--- src/rtl/asr_pkg.sv ---
// Shared types and constants for the keyword-spotting output decision path.
// Provides score geometry, class index width, FSM states and the Q1.15 minimum.
package asr_pkg;

    localparam int NUM_CLASSES = 8;
    localparam int DATA_W      = 16;
    localparam int CLASS_W     = $clog2(NUM_CLASSES);

    typedef enum logic [1:0] {
        IDLE,
        SCAN,
        DECIDE
    } state_t;

    localparam logic signed [DATA_W-1:0] Q15_MIN =
        {1'b1, {(DATA_W-1){1'b0}}};

endpackage

--- src/rtl/class_decision_if.sv ---
// Frame handshake and per-frame result bundle for class_decision.
// master: upstream producer/consumer side; slave: the decision block.
interface class_decision_if;
    import asr_pkg::*;

    logic                          in_valid;
    logic                          in_ready;
    logic [NUM_CLASSES*DATA_W-1:0] scores_flat;
    logic                          out_valid;
    logic [CLASS_W-1:0]            out_class;
    logic [DATA_W-1:0]             out_score;
    logic [DATA_W-1:0]             out_margin;
    logic                          detect;
    logic [CLASS_W-1:0]            detect_class;

    modport master (
        output in_valid,
        output scores_flat,
        input  in_ready,
        input  out_valid,
        input  out_class,
        input  out_score,
        input  out_margin,
        input  detect,
        input  detect_class
    );

    modport slave (
        input  in_valid,
        input  scores_flat,
        output in_ready,
        output out_valid,
        output out_class,
        output out_score,
        output out_margin,
        output detect,
        output detect_class
    );

endinterface

--- src/rtl/detect_smoother.sv ---
// Temporal smoother: fires one detect pulse per sustained strong-class run.
// Ports: clk, rst, i_strobe (frame decided), i_idx, i_margin -> o_detect, o_detect_class.
module detect_smoother
    import asr_pkg::*;
#(
    parameter int                 HOLD_FRAMES = 3,
    parameter logic [DATA_W-1:0]  MARGIN_MIN  = 16'd256
) (
    input  logic               clk,
    input  logic               rst,
    input  logic               i_strobe,
    input  logic [CLASS_W-1:0] i_idx,
    input  logic [DATA_W-1:0]  i_margin,
    output logic               o_detect,
    output logic [CLASS_W-1:0] o_detect_class
);

    localparam logic [3:0] HOLD = 4'(HOLD_FRAMES);

    logic [CLASS_W-1:0] r_run_class;
    logic [3:0]         r_run_cnt;
    logic               r_fired;

    logic [CLASS_W-1:0] w_class;
    logic [3:0]         w_cnt;
    logic               w_fired;
    logic               w_fire;

    always_comb begin
        w_class = r_run_class;
        w_cnt   = r_run_cnt;
        w_fired = r_fired;
        if (i_margin < MARGIN_MIN) begin
            w_cnt   = 4'd0;
            w_fired = 1'b0;
        end else if (r_run_cnt != 4'd0 && i_idx == r_run_class) begin
            w_cnt = (r_run_cnt >= HOLD) ? HOLD : r_run_cnt + 4'd1;
        end else begin
            w_class = i_idx;
            w_cnt   = 4'd1;
            w_fired = 1'b0;
        end
        // A weak frame leaves the count at 0, which can never equal HOLD.
        w_fire = (w_cnt == HOLD) && !w_fired;
    end

    always_ff @(posedge clk) begin
        if (rst) begin
            r_run_class    <= '0;
            r_run_cnt      <= 4'd0;
            r_fired        <= 1'b0;
            o_detect       <= 1'b0;
            o_detect_class <= '0;
        end else begin
            o_detect <= 1'b0;
            if (i_strobe) begin
                r_run_class <= w_class;
                r_run_cnt   <= w_cnt;
                r_fired     <= w_fired | w_fire;
                if (w_fire) begin
                    o_detect       <= 1'b1;
                    o_detect_class <= w_class;
                end
            end
        end
    end

endmodule

--- src/rtl/class_decision.sv ---
// Output decision stage: serial argmax over one score frame plus detect smoothing.
// Ports: clk, rst (sync, active-high), bus (slave side of class_decision_if).
module class_decision
    import asr_pkg::*;
#(
    parameter int                 HOLD_FRAMES = 3,
    parameter logic [DATA_W-1:0]  MARGIN_MIN  = 16'd256
) (
    input  logic            clk,
    input  logic            rst,
    class_decision_if.slave bus
);

    state_t                    r_state;
    logic [CLASS_W-1:0]        r_k;
    logic signed [DATA_W-1:0]  r_scores [NUM_CLASSES];
    logic signed [DATA_W-1:0]  r_best;
    logic signed [DATA_W-1:0]  r_second;
    logic [CLASS_W-1:0]        r_idx;
    logic                      r_out_valid;
    logic [CLASS_W-1:0]        r_out_class;
    logic [DATA_W-1:0]         r_out_score;
    logic [DATA_W-1:0]         r_out_margin;

    logic signed [DATA_W-1:0]  w_sk;
    logic [DATA_W-1:0]         w_margin;
    logic                      w_decide;

    assign w_sk     = r_scores[r_k];
    // best >= second always, so the 17-bit difference fits 0..65535 and
    // its low 16 bits equal this modular 16-bit difference.
    assign w_margin = r_best - r_second;
    assign w_decide = (r_state == DECIDE);

    assign bus.in_ready   = (r_state == IDLE) && !rst;
    assign bus.out_valid  = r_out_valid;
    assign bus.out_class  = r_out_class;
    assign bus.out_score  = r_out_score;
    assign bus.out_margin = r_out_margin;

    always_ff @(posedge clk) begin
        if (rst) begin
            r_state      <= IDLE;
            r_k          <= '0;
            r_best       <= '0;
            r_second     <= '0;
            r_idx        <= '0;
            r_out_valid  <= 1'b0;
            r_out_class  <= '0;
            r_out_score  <= '0;
            r_out_margin <= '0;
        end else begin
            r_out_valid <= 1'b0;
            unique case (r_state)
                IDLE: begin
                    if (bus.in_valid) begin
                        for (int k = 0; k < NUM_CLASSES; k++) begin
                            r_scores[k] <= bus.scores_flat[k*DATA_W +: DATA_W];
                        end
                        r_best   <= bus.scores_flat[DATA_W-1:0];
                        r_second <= Q15_MIN;
                        r_idx    <= '0;
                        r_k      <= CLASS_W'(1);
                        r_state  <= SCAN;
                    end
                end
                SCAN: begin
                    // Strict compares keep the lowest index on ties.
                    if (w_sk > r_best) begin
                        r_second <= r_best;
                        r_best   <= w_sk;
                        r_idx    <= r_k;
                    end else if (w_sk > r_second) begin
                        r_second <= w_sk;
                    end
                    if (r_k == CLASS_W'(NUM_CLASSES-1)) begin
                        r_state <= DECIDE;
                    end else begin
                        r_k <= r_k + CLASS_W'(1);
                    end
                end
                DECIDE: begin
                    r_out_valid  <= 1'b1;
                    r_out_class  <= r_idx;
                    r_out_score  <= r_best;
                    r_out_margin <= w_margin;
                    r_state      <= IDLE;
                end
                default: r_state <= IDLE;
            endcase
        end
    end

    detect_smoother #(
        .HOLD_FRAMES (HOLD_FRAMES),
        .MARGIN_MIN  (MARGIN_MIN)
    ) u_smoother (
        .clk            (clk),
        .rst            (rst),
        .i_strobe       (w_decide),
        .i_idx          (r_idx),
        .i_margin       (w_margin),
        .o_detect       (bus.detect),
        .o_detect_class (bus.detect_class)
    );

endmodule

--- src/flat_wrapper.sv ---
// flat-port wrapper written by rule: the top's interface ports become plain ports
module class_decision_flat import asr_pkg::*;
#(
    parameter int                 HOLD_FRAMES = 3,
    parameter logic [DATA_W-1:0]  MARGIN_MIN  = 16'd256
)
  (clk, rst, bus_in_valid, bus_scores_flat, bus_in_ready, bus_out_valid, bus_out_class, bus_out_score, bus_out_margin, bus_detect, bus_detect_class);
  class_decision_if bus_i ();
  input  logic clk;
  input  logic rst;
  input wire logic [$bits(bus_i.in_valid)-1:0] bus_in_valid;
  input wire logic [$bits(bus_i.scores_flat)-1:0] bus_scores_flat;
  output wire logic [$bits(bus_i.in_ready)-1:0] bus_in_ready;
  output wire logic [$bits(bus_i.out_valid)-1:0] bus_out_valid;
  output wire logic [$bits(bus_i.out_class)-1:0] bus_out_class;
  output wire logic [$bits(bus_i.out_score)-1:0] bus_out_score;
  output wire logic [$bits(bus_i.out_margin)-1:0] bus_out_margin;
  output wire logic [$bits(bus_i.detect)-1:0] bus_detect;
  output wire logic [$bits(bus_i.detect_class)-1:0] bus_detect_class;
  assign bus_i.in_valid = bus_in_valid;
  assign bus_i.scores_flat = bus_scores_flat;
  assign bus_in_ready = bus_i.in_ready;
  assign bus_out_valid = bus_i.out_valid;
  assign bus_out_class = bus_i.out_class;
  assign bus_out_score = bus_i.out_score;
  assign bus_out_margin = bus_i.out_margin;
  assign bus_detect = bus_i.detect;
  assign bus_detect_class = bus_i.detect_class;
  class_decision #(.HOLD_FRAMES(HOLD_FRAMES), .MARGIN_MIN(MARGIN_MIN)) u_core (.clk(clk), .rst(rst), .bus(bus_i));
endmodule
--- config.mk ---
export PLATFORM = asap7
export DESIGN_NAME = class_decision_flat
export DESIGN_NICKNAME = d
export VERILOG_FILES = /design/src/rtl/asr_pkg.sv /design/src/rtl/class_decision_if.sv /design/src/rtl/detect_smoother.sv /design/src/rtl/class_decision.sv /design/src/flat_wrapper.sv
export SDC_FILE = /design/constraint.sdc
export NUM_CORES = 1
export LEC_CHECK = 0
export BUFFER_PORTS_ARGS = -buffer_cell BUFx2_ASAP7_75t_R
export CAP_MARGIN = 15
export CORE_ASPECT_RATIO = 0.7
export CORE_MARGIN = 1
export CORE_UTILIZATION = 35
export CORNER = TC
export CTS_BUF_LIST = BUFx4_ASAP7_75t_R
export CTS_CLUSTER_SIZE = 10
export DETAILED_ROUTE_END_ITERATION = 10
export SYNTH_ARGS = -nofsm -noshare
export SYNTH_HDL_FRONTEND = slang
export SYNTH_HIERARCHICAL = 1
export SYNTH_MINIMUM_KEEP_SIZE = 0
export SYNTH_SLANG_ARGS = --single-unit
--- constraint.sdc ---
# times in ps, capacitances in fF
create_clock -name clk -period 610 [get_ports clk]
set_clock_uncertainty 20 [all_clocks]
set_input_delay 122 -clock clk [delete_from_list [all_inputs] [get_ports clk]]
set_output_delay 122 -clock clk [all_outputs]
set_load 5 [all_outputs]
==> flow_summary_export.csv, run 1 <==
group,metric,value,unit
cts,clkLatencyLatePin,96,ps
synth,synth_fp_nets,1448,
synth,synth_flop_cell,"DFFHQNx1",
outcome,status,"finished, final reports clean",
power,power_density,6970,nW/µm²
detailed_routing,post_drt_wl_per_cell,2.46,µm
synth,yosys-top-cells-area,"DFFHQNx1 (38%), AO21x1 (10%), NOR2x1 (7.7%)",
timing,post-route-period-util,0.983,
worst_setup_path,setup.worst_path.start,"u_core/r_second[0]",
synth,ys_seq_elements,217,
synth,synth_most_common_cell,"DFFHQNx1",
worst_setup_path,cp-end-kind,"flop",
power,p_leak,161,nW
timing,hold_viol,0,
cells_and_area,area_delta_synth_final,11.9,%
timing,setup_viol,0,
die,die_h,20.3,µm
synth,syn_area,167,µm²
cells_and_area,num-nets-final,1598,
place,io_buffers,171,
worst_setup_path,cpMostUsedCell,"OA211x2",
worst_setup_path,cp-start-kind,"flop",
min_path,min_from,"bus_scores_flat[98]",
cts,clock-sinks,217,
cells_and_area,stdcell_count,1659,
global_routing,grt_pass1_vias,11400,
detailed_routing,detail_route.first_pass.iterations,4,
die,fp.dieW,28.1,µm
detailed_routing,via_per_inst,7.30,
power,irDropWorstVdd,2.09,mV
timing,relSlewSlack,0.340,
cts,cts_root_buf,"BUFx4",
cells_and_area,drive_gt1_frac,0.357,
min_path,whs_endpoint,"u_core/r_scores[6][2]",
worst_setup_path,slowest_delay,56,ps
worst_setup_path,crit_required,676,ps
worst_setup_path,crit_type,"reg2reg",
place,place_inst,1589,
synth,yosysTopAreaCell,"DFFHQNx1",
min_path,worst_hold_path_type,"in2reg",
detailed_routing,ant_nets,0,
power,p_total,1.30,mW
die,die-area,570,µm²
worst_setup_path,r2r-end,"u_core/u_smoother/r_run_cnt[0]",
timing,rsz0062_at_grt,"true",
synth,synth_common_cells,"DFFHQNx1 (217), AO21x1 (198), NOR2x1 (147), NAND2x1 (125), INVx1 (116)",
cells_and_area,n_antenna_cell,0,
die,rows,67,
cts,cts_tree,"done",
worst_setup_path,crit_arrival,665,ps
synth,async_flop_share,0,
global_routing,overflow,0,
die,ios,172,
global_routing,grt_pass1_wl,6110,µm
cts,cts_buffer_depth,3,
global_routing,grt.total_usage,0.0841,
timing,slew_viol_final,0,
die,coreArea,472,µm²
global_routing,grt_max_degree,106,
place,dp_hpwl,3030,µm
worst_setup_path,cpMaxStageDelayCell,"DFFHQNx1",
cells_and_area,utilization,0.396,
timing,worst_pin_slew,211,ps
synth,ys_seq_area_frac,0.379,
synth,netlist_instances,1315,
worst_setup_path,rrSetupSlack,10,ps
detailed_routing,wl,4080,µm
worst_setup_path,worst_r2r_path_depth,17,
place,gp_congestion,0.578,
worst_setup_path,worstPathCellList,"INVx1 > AND2x2 > FAx1 > INVx1 > MAJx2 > AO221x1 > OA211x2 > OR4x1 > OA211x2 > OA21x2 > OA211x2 > OR3x1 > XNOR2x2 > OR4x1 > OAI21x1 > NOR2x1 > AO32x1",
worst_setup_path,worstPathMaxFanout,7,
min_path,min_path_cells,2,
job,cap_violations,0,
die,start_util,0.354,
synth,synth_top_area_share,0.379,
cts,cts_htree_levels,2,
cts,cts_buffers,39,
timing,whs,26.0,ps
detailed_routing,drt_iter0_markers,336,
synth,yosys_warnings,34,
detailed_routing,via_count,12100,
worst_setup_path,r2r-start,"u_core/r_second[0]",
cts,clk_pin_slew,19,ps
synth,ys_types,44,
timing,fin_crit,600,ps
synth,syn_avg_cell_area,0.127,µm²
timing,max_clock_freq,1670,MHz
detailed_routing,drc,0,
==> logic make-up (layout without fill, tap and decap cells) <==
logic type / count (synthesis) / in the layout / synth area share
AO/OA/AOI/OAI: 405 / 405 / 0.262
XOR/XNOR: 45 / 45 / 0.0435
adder cells (fa/ha/maj): 16 / 16 / 0.0134
buffers and inverters: 210 / 386 / 0.0738
flip-flops: 217 / 217 / 0.379
AND/OR/NAND/NOR: 422 / 422 / 0.229
==> where the power goes <==
group	switching [mW]	total, mW	internal, mW
Clock	0.162	0.319	0.157
Sequential	0.0546	0.559	0.504
Combinational	0.200	0.424	0.224
Total	0.417	1.30	0.885
==> metrics by stage <==
step                TNS (ps)  instance area [µm²]  worst slack (ps)
floorplan                  0                  167              21.3
global placement           0                  180              12.6
detailed placement         0                  180              14.3
CTS                        0                  186              3.11
global route           -6.60                  187             -1.96
finish                     0                  187              10.4
==> layer usage <==
metal / wire length (µm) / global-route usage / up-vias
M1: - / - / 4805
M2: 1750 / 0.201 / 6536
M3: 1860 / 0.162 / 581
M4: 312 / 0.0272 / 181
M5: 162 / 0.0201 / 2
M6: 0 / 0 / 0
M7: 0 / 0 / -
==> placed cells by master, fill, tap and decap left out, types with 3 or more instances in the layout <==
cell type  synthesis  final
AND4x1             7      7
AO33x2            15     15
XOR2x2             3      3
AO32x1             8      8
OA211x2           82     82
AOI21x1           12     12
AOI211x1          10     10
MAJx2             14     14
INVx1            116    115
AND2x2            41     41
BUFx3              9     23
AO211x2            5      5
BUFx6f             3      6
OA33x2             3      3
AO22x1             6      6
AND3x1            20     20
OR4x1              3      3
XOR2x1             3      3
BUFx4              0     52
AOI22x1            4      4
OR2x2             19     18
OAI21x1           17     17
BUFx2             78    171
NAND3x1            5      5
INVx2              2     16
OA21x2            22     22
AO32x2            10     10
DFFHQNx1         217    216
AO221x1            7      7
AND5x1             6      5
NAND2x1          125    125
NOR2x1           147    147
AO21x1           198    198
XNOR2x2           39     39
OR3x1             44     44
==> sequential cells by signal, indices dropped and copies added (netlist names), 3 cells and up, named ones only <==
name,flops
u_core/r_scores,128
u_core/bus.out_margin,16
u_core/bus.out_score,16
u_core/r_best,16
u_core/r_second,16
u_core/bus.out_class,3
u_core/r_idx,3
u_core/r_k,3
u_core/u_smoother/o_detect_class,3
u_core/u_smoother/r_run_class,3
==> cell type report <==
| cell class | instances | area (µm²) |
|---|---|---|
| fillers | 2470 | 285 |
| multi-input cells | 888 | 91.7 |
| flip-flops and latches | 217 | 63.3 |
| repair buffers | 201 | 15.6 |
| clock buffers | 52 | 5.31 |
| inverters | 118 | 5.21 |
| well taps | 168 | 4.90 |
| clock inverters | 15 | 0.904 |
==> repair_timing <==
action                                  CTS  global route
hold buffers                              0             0
setup buffers                             0             3
endpoints found under the setup margin    0            16
gates resized for setup                   0             3
==> worst max-delay path by stage <==
| stage | endpoint |
|---|---|
| after CTS | u_core/u_smoother/o_detect_class[1] |
| after floorplan | u_core/u_smoother/o_detect_class[0] |
| after global routing | u_core/u_smoother/o_detect_class[2] |
| after global placement | u_core/u_smoother/r_fired |
| after detailed placement | u_core/u_smoother/r_fired |
| final | u_core/u_smoother/r_run_cnt[0] |
==> worst max-delay path: cells and delay by family (launching register included) <==
| kind | cells | cell delay [ps] |
|---|---|---|
| xor+xnor | 1 | 28 |
| fa+ha+maj | 2 | 52 |
| simple gates | 5 | 151 |
| buf+inv | 2 | 33 |
| compound gates | 7 | 249 |
| flops | 1 | 56 |
No activity file was read; power rests on OpenSTA's default activity.
==> run 2, diff against run 1 <==
- SETUP_SLACK_MARGIN: default -> 50.0
- SYNTH_HIERARCHICAL: 1 -> default
- SYNTH_MINIMUM_KEEP_SIZE: 0 -> default
==> flow_summary_export.csv, run 2 <==
group,metric,value,unit
cells_and_area,top_register,"u_core.r_scores",
synth,synth_flop_cell,"DFFHQNx1",
min_path,worst_hold_path_type,"in2reg",
timing,rsz0062_at_grt,"true",
cells_and_area,layout_commonest_cell,"DFFHQNx1",
outcome,status,"finished, final reports clean",
synth,yosys-top-cells-area,"DFFHQNx1 (37%), AO21x1 (9.9%), OA211x2 (8.9%)",
worst_setup_path,cp-start-kind,"flop",
detailed_routing,drc,0,
cells_and_area,seq_area,63.3,µm²
detailed_routing,wl,4440,µm
worst_setup_path,crit_arrival,622,ps
cts,cts_buffers,39,
power,p_leak,172,nW
global_routing,grt_max_degree,134,
place,placed_cell_area,184,µm²
cts,clock-sinks,217,
detailed_routing,post_drt_wl_per_cell,2.57,µm
die,fp.dieW,28.5,µm
cts,postCtsHoldBufs,0,
synth,synth_fp_nets,1498,
cts,cts_buffer_depth,3,
place,io_buffers,171,
die,rows,68,
die,die_h,20.6,µm
cts,cts_root_buf,"BUFx4",
timing,worst_pin_slew,184,ps
cells_and_area,multi_input_comb_area,94.8,µm²
worst_setup_path,cp-end-kind,"flop",
place,dp_hpwl,3140,µm
timing,slew_viol_final,0,
cts,cts_tree,"done",
timing,max_clock_freq,1800,MHz
cells_and_area,drive_gt1_frac,0.373,
timing,setup_viol,0,
synth,synth_most_common_cell,"DFFHQNx1",
timing,relSlewSlack,0.425,
synth,yosys_warnings,1,
synth,ys_seq_elements,217,
place,place_worst_setup_slack,23.8,ps
cells_and_area,num-nets-final,1665,
timing,fin_crit,554,ps
synth,synth_top_area_share,0.367,
global_routing,grt_pass1_wl,6380,µm
detailed_routing,drt_iter0_markers,349,
global_routing,grt.total_usage,0.0848,
cells_and_area,fill_cells,2447,
cts,clkLatencyLatePin,98,ps
power,power_density,7040,nW/µm²
synth,ys_seq_area_frac,0.367,
cells_and_area,largest_reg_flops,128,
job,cap_violations,0,
synth,async_flop_share,0,
detailed_routing,detail_route.first_pass.iterations,4,
detailed_routing,via_count,12900,
die,ios,172,
synth,synth_common_cells,"DFFHQNx1 (217), AO21x1 (196), INVx1 (151), NOR2x1 (135), OA211x2 (131)",
worst_setup_path,crit_type,"reg2reg",
synth,syn_avg_cell_area,0.126,µm²
timing,setup_slack,55.8,ps
synth,yosysTopAreaCell,"DFFHQNx1",
cells_and_area,n_antenna_cell,0,
worst_setup_path,worstPathMaxFanout,32,
power,irDropWorstVdd,2.15,mV
die,start_util,0.355,
cts,cts_htree_levels,2,
detailed_routing,via_per_inst,7.48,
timing,tns,0,ps
worst_setup_path,crit_required,678,ps
cells_and_area,layout.cells.most_common_list,"DFFHQNx1 (216), AO21x1 (196), BUFx2 (171), INVx1 (149), NOR2x1 (134)",
detailed_routing,ant_nets,0,
synth,netlist_instances,1365,
synth,syn_area,173,µm²
cts,clk_pin_slew,20,ps
die,coreArea,486,µm²
timing,whs,24.3,ps
place,gp_congestion,0.588,
global_routing,grt_pass1_vias,11600,
cells_and_area,design_area,196,µm²
die,die-area,587,µm²
timing,post-route-period-util,0.908,
synth,ys_types,44,
global_routing,overflow,0,
cells_and_area,area_delta_synth_final,13.9,%
timing,hold_viol,0,
run 2: final timing paths:
kind / slack [ps] / endpoint / cells after the start / startpoint
max: 56 / u_core.r_best[1] / 14 / flop
min: 24 / u_core.r_scores[7][1] / 2 / bus_scores_flat[113]
max reg2reg: 56 / u_core.r_best[1] / 14 / flop
min reg2reg: 39 / u_core.u_smoother.r_fired / 1 / u_core.u_smoother.r_fired
run 2: worst max-delay path: stages, from the launching register on:
cell,delay (ps)
DFFHQNx3,75
BUFx3,26
BUFx16f,21
NAND2x1,10
OA211x2,41
OR3x1,40
AND2x4,29
XNOR2x2,30
AND5x2,35
AND3x1,26
AO32x1,34
OA31x2,49
BUFx10,40
NAND2x1,12
OA211x2,36
run 2: kinds of logic after synthesis:
| kind of cell | synth area share |
|---|---|
| AND/OR/NAND/NOR | 0.224 |
| XOR/XNOR | 0.0474 |
| adder cells (fa/ha/maj) | 0.0161 |
| buffers and inverters | 0.0917 |
| flip-flops | 0.367 |
| AO/OA/AOI/OAI | 0.254 |
run 2: power breakdown:
part	total [mW]	internal, mW	switching (mW)
Sequential	0.560	0.505	0.0556
Combinational	0.501	0.261	0.240
Clock	0.321	0.159	0.162
Total	1.38	0.925	0.458
run 2: layout make-up:
cell class / instances / share of cell area
inverter: 152 / 0.0341
timing repair buffer: 234 / 0.104
sequential: 217 / 0.322
multi-input combinational: 888 / 0.482
clock inverter: 12 / 0.00386
tap: 171 / 0.0254
clock buffer: 53 / 0.0275
run 2: repair_timing:
action,CTS,global route
gates resized for setup,4,41
cloned,0,9
setup buffers,4,21
pin swaps,1,16
setup endpoints to repair,42,42
run 2: routing by layer:
metal	GRT usage	up-vias	routed length, µm
M1	-	4982	-
M2	0.210	6971	1900
M3	0.154	769	1920
M4	0.0255	204	416
M5	0.0256	0	201
M6	0	0	0
M7	0	-	0
run 2: stage by stage:
| step | power [mW] | util | instances |
|---|---|---|---|
| 4_1_cts | 1.35 | 0.393 | 1696 |
| 6_report | 1.38 | 0.404 | 1727 |
| 3_5_place_dp | 1.03 | 0.379 | 1627 |
| 2_1_floorplan | 0.972 | - | 1365 |
| 5_1_grt | 1.43 | 0.404 | 1727 |
| 3_3_place_gp | 1.03 | 0.379 | 1627 |
==> run 3, diff against run 2 <==
- SKIP_CTS_REPAIR_TIMING: default -> 1
- SYNTH_HIERARCHICAL: default -> 1
- SYNTH_MINIMUM_KEEP_SIZE: default -> 0
==> flow_summary_export.csv, run 3 (synthesis gave the netlist of run 1 again) <==
group,metric,value,unit
cells_and_area,layout_commonest_cell,"DFFHQNx1",
cells_and_area,num-nets-final,1630,
worst_setup_path,crit_arrival,660,ps
global_routing,grt_pass1_wl,6190,µm
power,power_density,7020,nW/µm²
worst_setup_path,r2r-end,"u_core/u_smoother/r_fired",
job,cap_violations,0,
worst_setup_path,r2r-start,"u_core/r_second[0]",
cells_and_area,stdcell_count,1689,
worst_setup_path,worst_r2r_path_depth,17,
die,rows,67,
die,start_util,0.354,
detailed_routing,detail_route.first_pass.iterations,5,
cts,clk_pin_slew,19,ps
cells_and_area,area_delta_synth_final,14.7,%
min_path,whs_endpoint,"u_core/r_scores[7][5]",
cells_and_area,n_antenna_cell,0,
cts,clock-sinks,217,
timing,max_clock_freq,1690,MHz
detailed_routing,drt-m2-wl,1780,µm
power,p_leak,170,nW
global_routing,grt_pass1_vias,11400,
worst_setup_path,timing.critical_path.buf_inv,2,
power,irDropWorstVdd,1.77,mV
detailed_routing,drc,0,
place,place_inst,1588,
worst_setup_path,crit_type,"reg2reg",
cells_and_area,largest_reg_flops,128,
timing,worst_pin_slew,235,ps
worst_setup_path,cp-end-kind,"flop",
timing,rsz0062_at_grt,"true",
cts,cts_root_buf,"BUFx4",
worst_setup_path,cpMaxStageDelayCell,"DFFHQNx1",
timing,whs,26.8,ps
die,ios,172,
cells_and_area,top_register,"u_core/r_scores",
timing,fin_crit,593,ps
timing,post-route-period-util,0.973,
worst_setup_path,slowest_delay,56,ps
die,die_h,20.3,µm
cts,cts_buffer_depth,3,
die,fp.dieW,28.1,µm
die,die-area,570,µm²
worst_setup_path,cpMostUsedCell,"OA211x2",
cts,cts_tree,"done",
timing,setup_viol,0,
cells_and_area,drive_gt1_frac,0.371,
min_path,worst_hold_path_type,"in2reg",
cts,cts_htree_levels,2,
power,p_total,1.34,mW
place,gp_congestion,0.574,
worst_setup_path,rrSetupSlack,17,ps
place,io_buffers,171,
detailed_routing,route.m3.wl,1960,µm
detailed_routing,wl,4280,µm
cells_and_area,layout.cells.most_common_list,"DFFHQNx1 (215), AO21x1 (198), BUFx2 (172), NOR2x1 (146), NAND2x1 (125)",
detailed_routing,ant_nets,0,
worst_setup_path,crit_required,677,ps
timing,tns,0,ps
outcome,status,"finished, final reports clean",
worst_setup_path,cp-start-kind,"flop",
cts,clkLatencyLatePin,96,ps
worst_setup_path,worstPathMaxFanout,6,
worst_setup_path,worstPathCellList,"INVx1 > AND2x2 > FAx1 > INVx1 > MAJx2 > AO221x1 > OA211x2 > OR4x1 > OA211x2 > OA21x2 > OA211x2 > OR3x1 > XNOR2x2 > OR4x1 > OR2x6 > AO21x1 > OA211x2",
global_routing,grt.total_usage,0.0849,
min_path,min_path_cells,2,
min_path,min_from,"bus_scores_flat[117]",
global_routing,overflow,0,
detailed_routing,drt_iter0_markers,436,
timing,slew_viol_final,0,
die,coreArea,472,µm²
place,dp_hpwl,3020,µm
cts,cts_buffers,40,
global_routing,grt_max_degree,99,
worst_setup_path,crit_family,"compound AO/OA/AOI/OAI gates",
detailed_routing,via_count,12500,
timing,relSlewSlack,0.266,
detailed_routing,via_per_inst,7.43,
detailed_routing,post_drt_wl_per_cell,2.53,µm
timing,hold_viol,0,
detailed_routing,m4_length,380,µm
==> run 3: changes by cell type in the layout (fill, tap and decap cells not counted), moves of 15 or more <==
cell     change
INVx1       -34
AO33x2      +15
OA211x2     -49
OR2x2       +15
AND2x2      +17
AO31x2      -15
NOR3x1      -16
==> run 3: per-layer routing <==
metal	track usage	part of all wire
M3	0.163	0.46
M4	0.0280	0.089
M2	0.203	0.42
M7	0	0
M5	0.0197	0.036
M6	0	0
==> run 3: how the worst max path moves through the flow <==
| stage | from | end | slack, ps | cells after the start |
|---|---|---|---|---|
| 6_report | u_core/r_second[0] | u_core/u_smoother/r_fired | 17 | 17 |
| 5_1_grt | u_core/r_second[0] | u_core/u_smoother/r_fired | -2 | 17 |
| 4_1_cts | u_core/r_second[0] | u_core/u_smoother/r_fired | 9 | 17 |
| 3_5_place_dp | u_core/r_second[0] | u_core/u_smoother/r_fired | 19 | 17 |
| 3_3_place_gp | u_core/r_second[0] | u_core/u_smoother/r_fired | 19 | 17 |
| 2_1_floorplan | u_core/r_second[0] | u_core/u_smoother/r_fired | 27 | 17 |
==> run 3: stage by stage <==
stage	instance area [µm²]	utilization	setup slack (ps)
5_1_grt	192	0.406	-2.25
6_report	192	0.406	16.6
4_1_cts	187	0.395	8.96
3_5_place_dp	180	0.382	19.1
2_1_floorplan	167	-	26.9
3_3_place_gp	180	0.382	18.8
==> run 3: power breakdown <==
part	switching, mW	total, mW	internal (mW)
Combinational	0.209	0.452	0.243
Clock	0.159	0.333	0.174
Sequential	0.0556	0.560	0.505
Total	0.423	1.34	0.921
==> run 3: area by class of cell <==
| type | count | area, µm² |
|---|---|---|
| clock inverters | 7 | 0.408 |
| inverters | 118 | 5.28 |
| well taps | 168 | 4.90 |
| clock buffers | 59 | 6.02 |
| repair buffers | 229 | 19.7 |
| multi-input cells | 890 | 92.0 |
| flip-flops and latches | 217 | 63.3 |
| fillers | 2394 | 280 |
| repair inverters | 1 | 0.0875 |
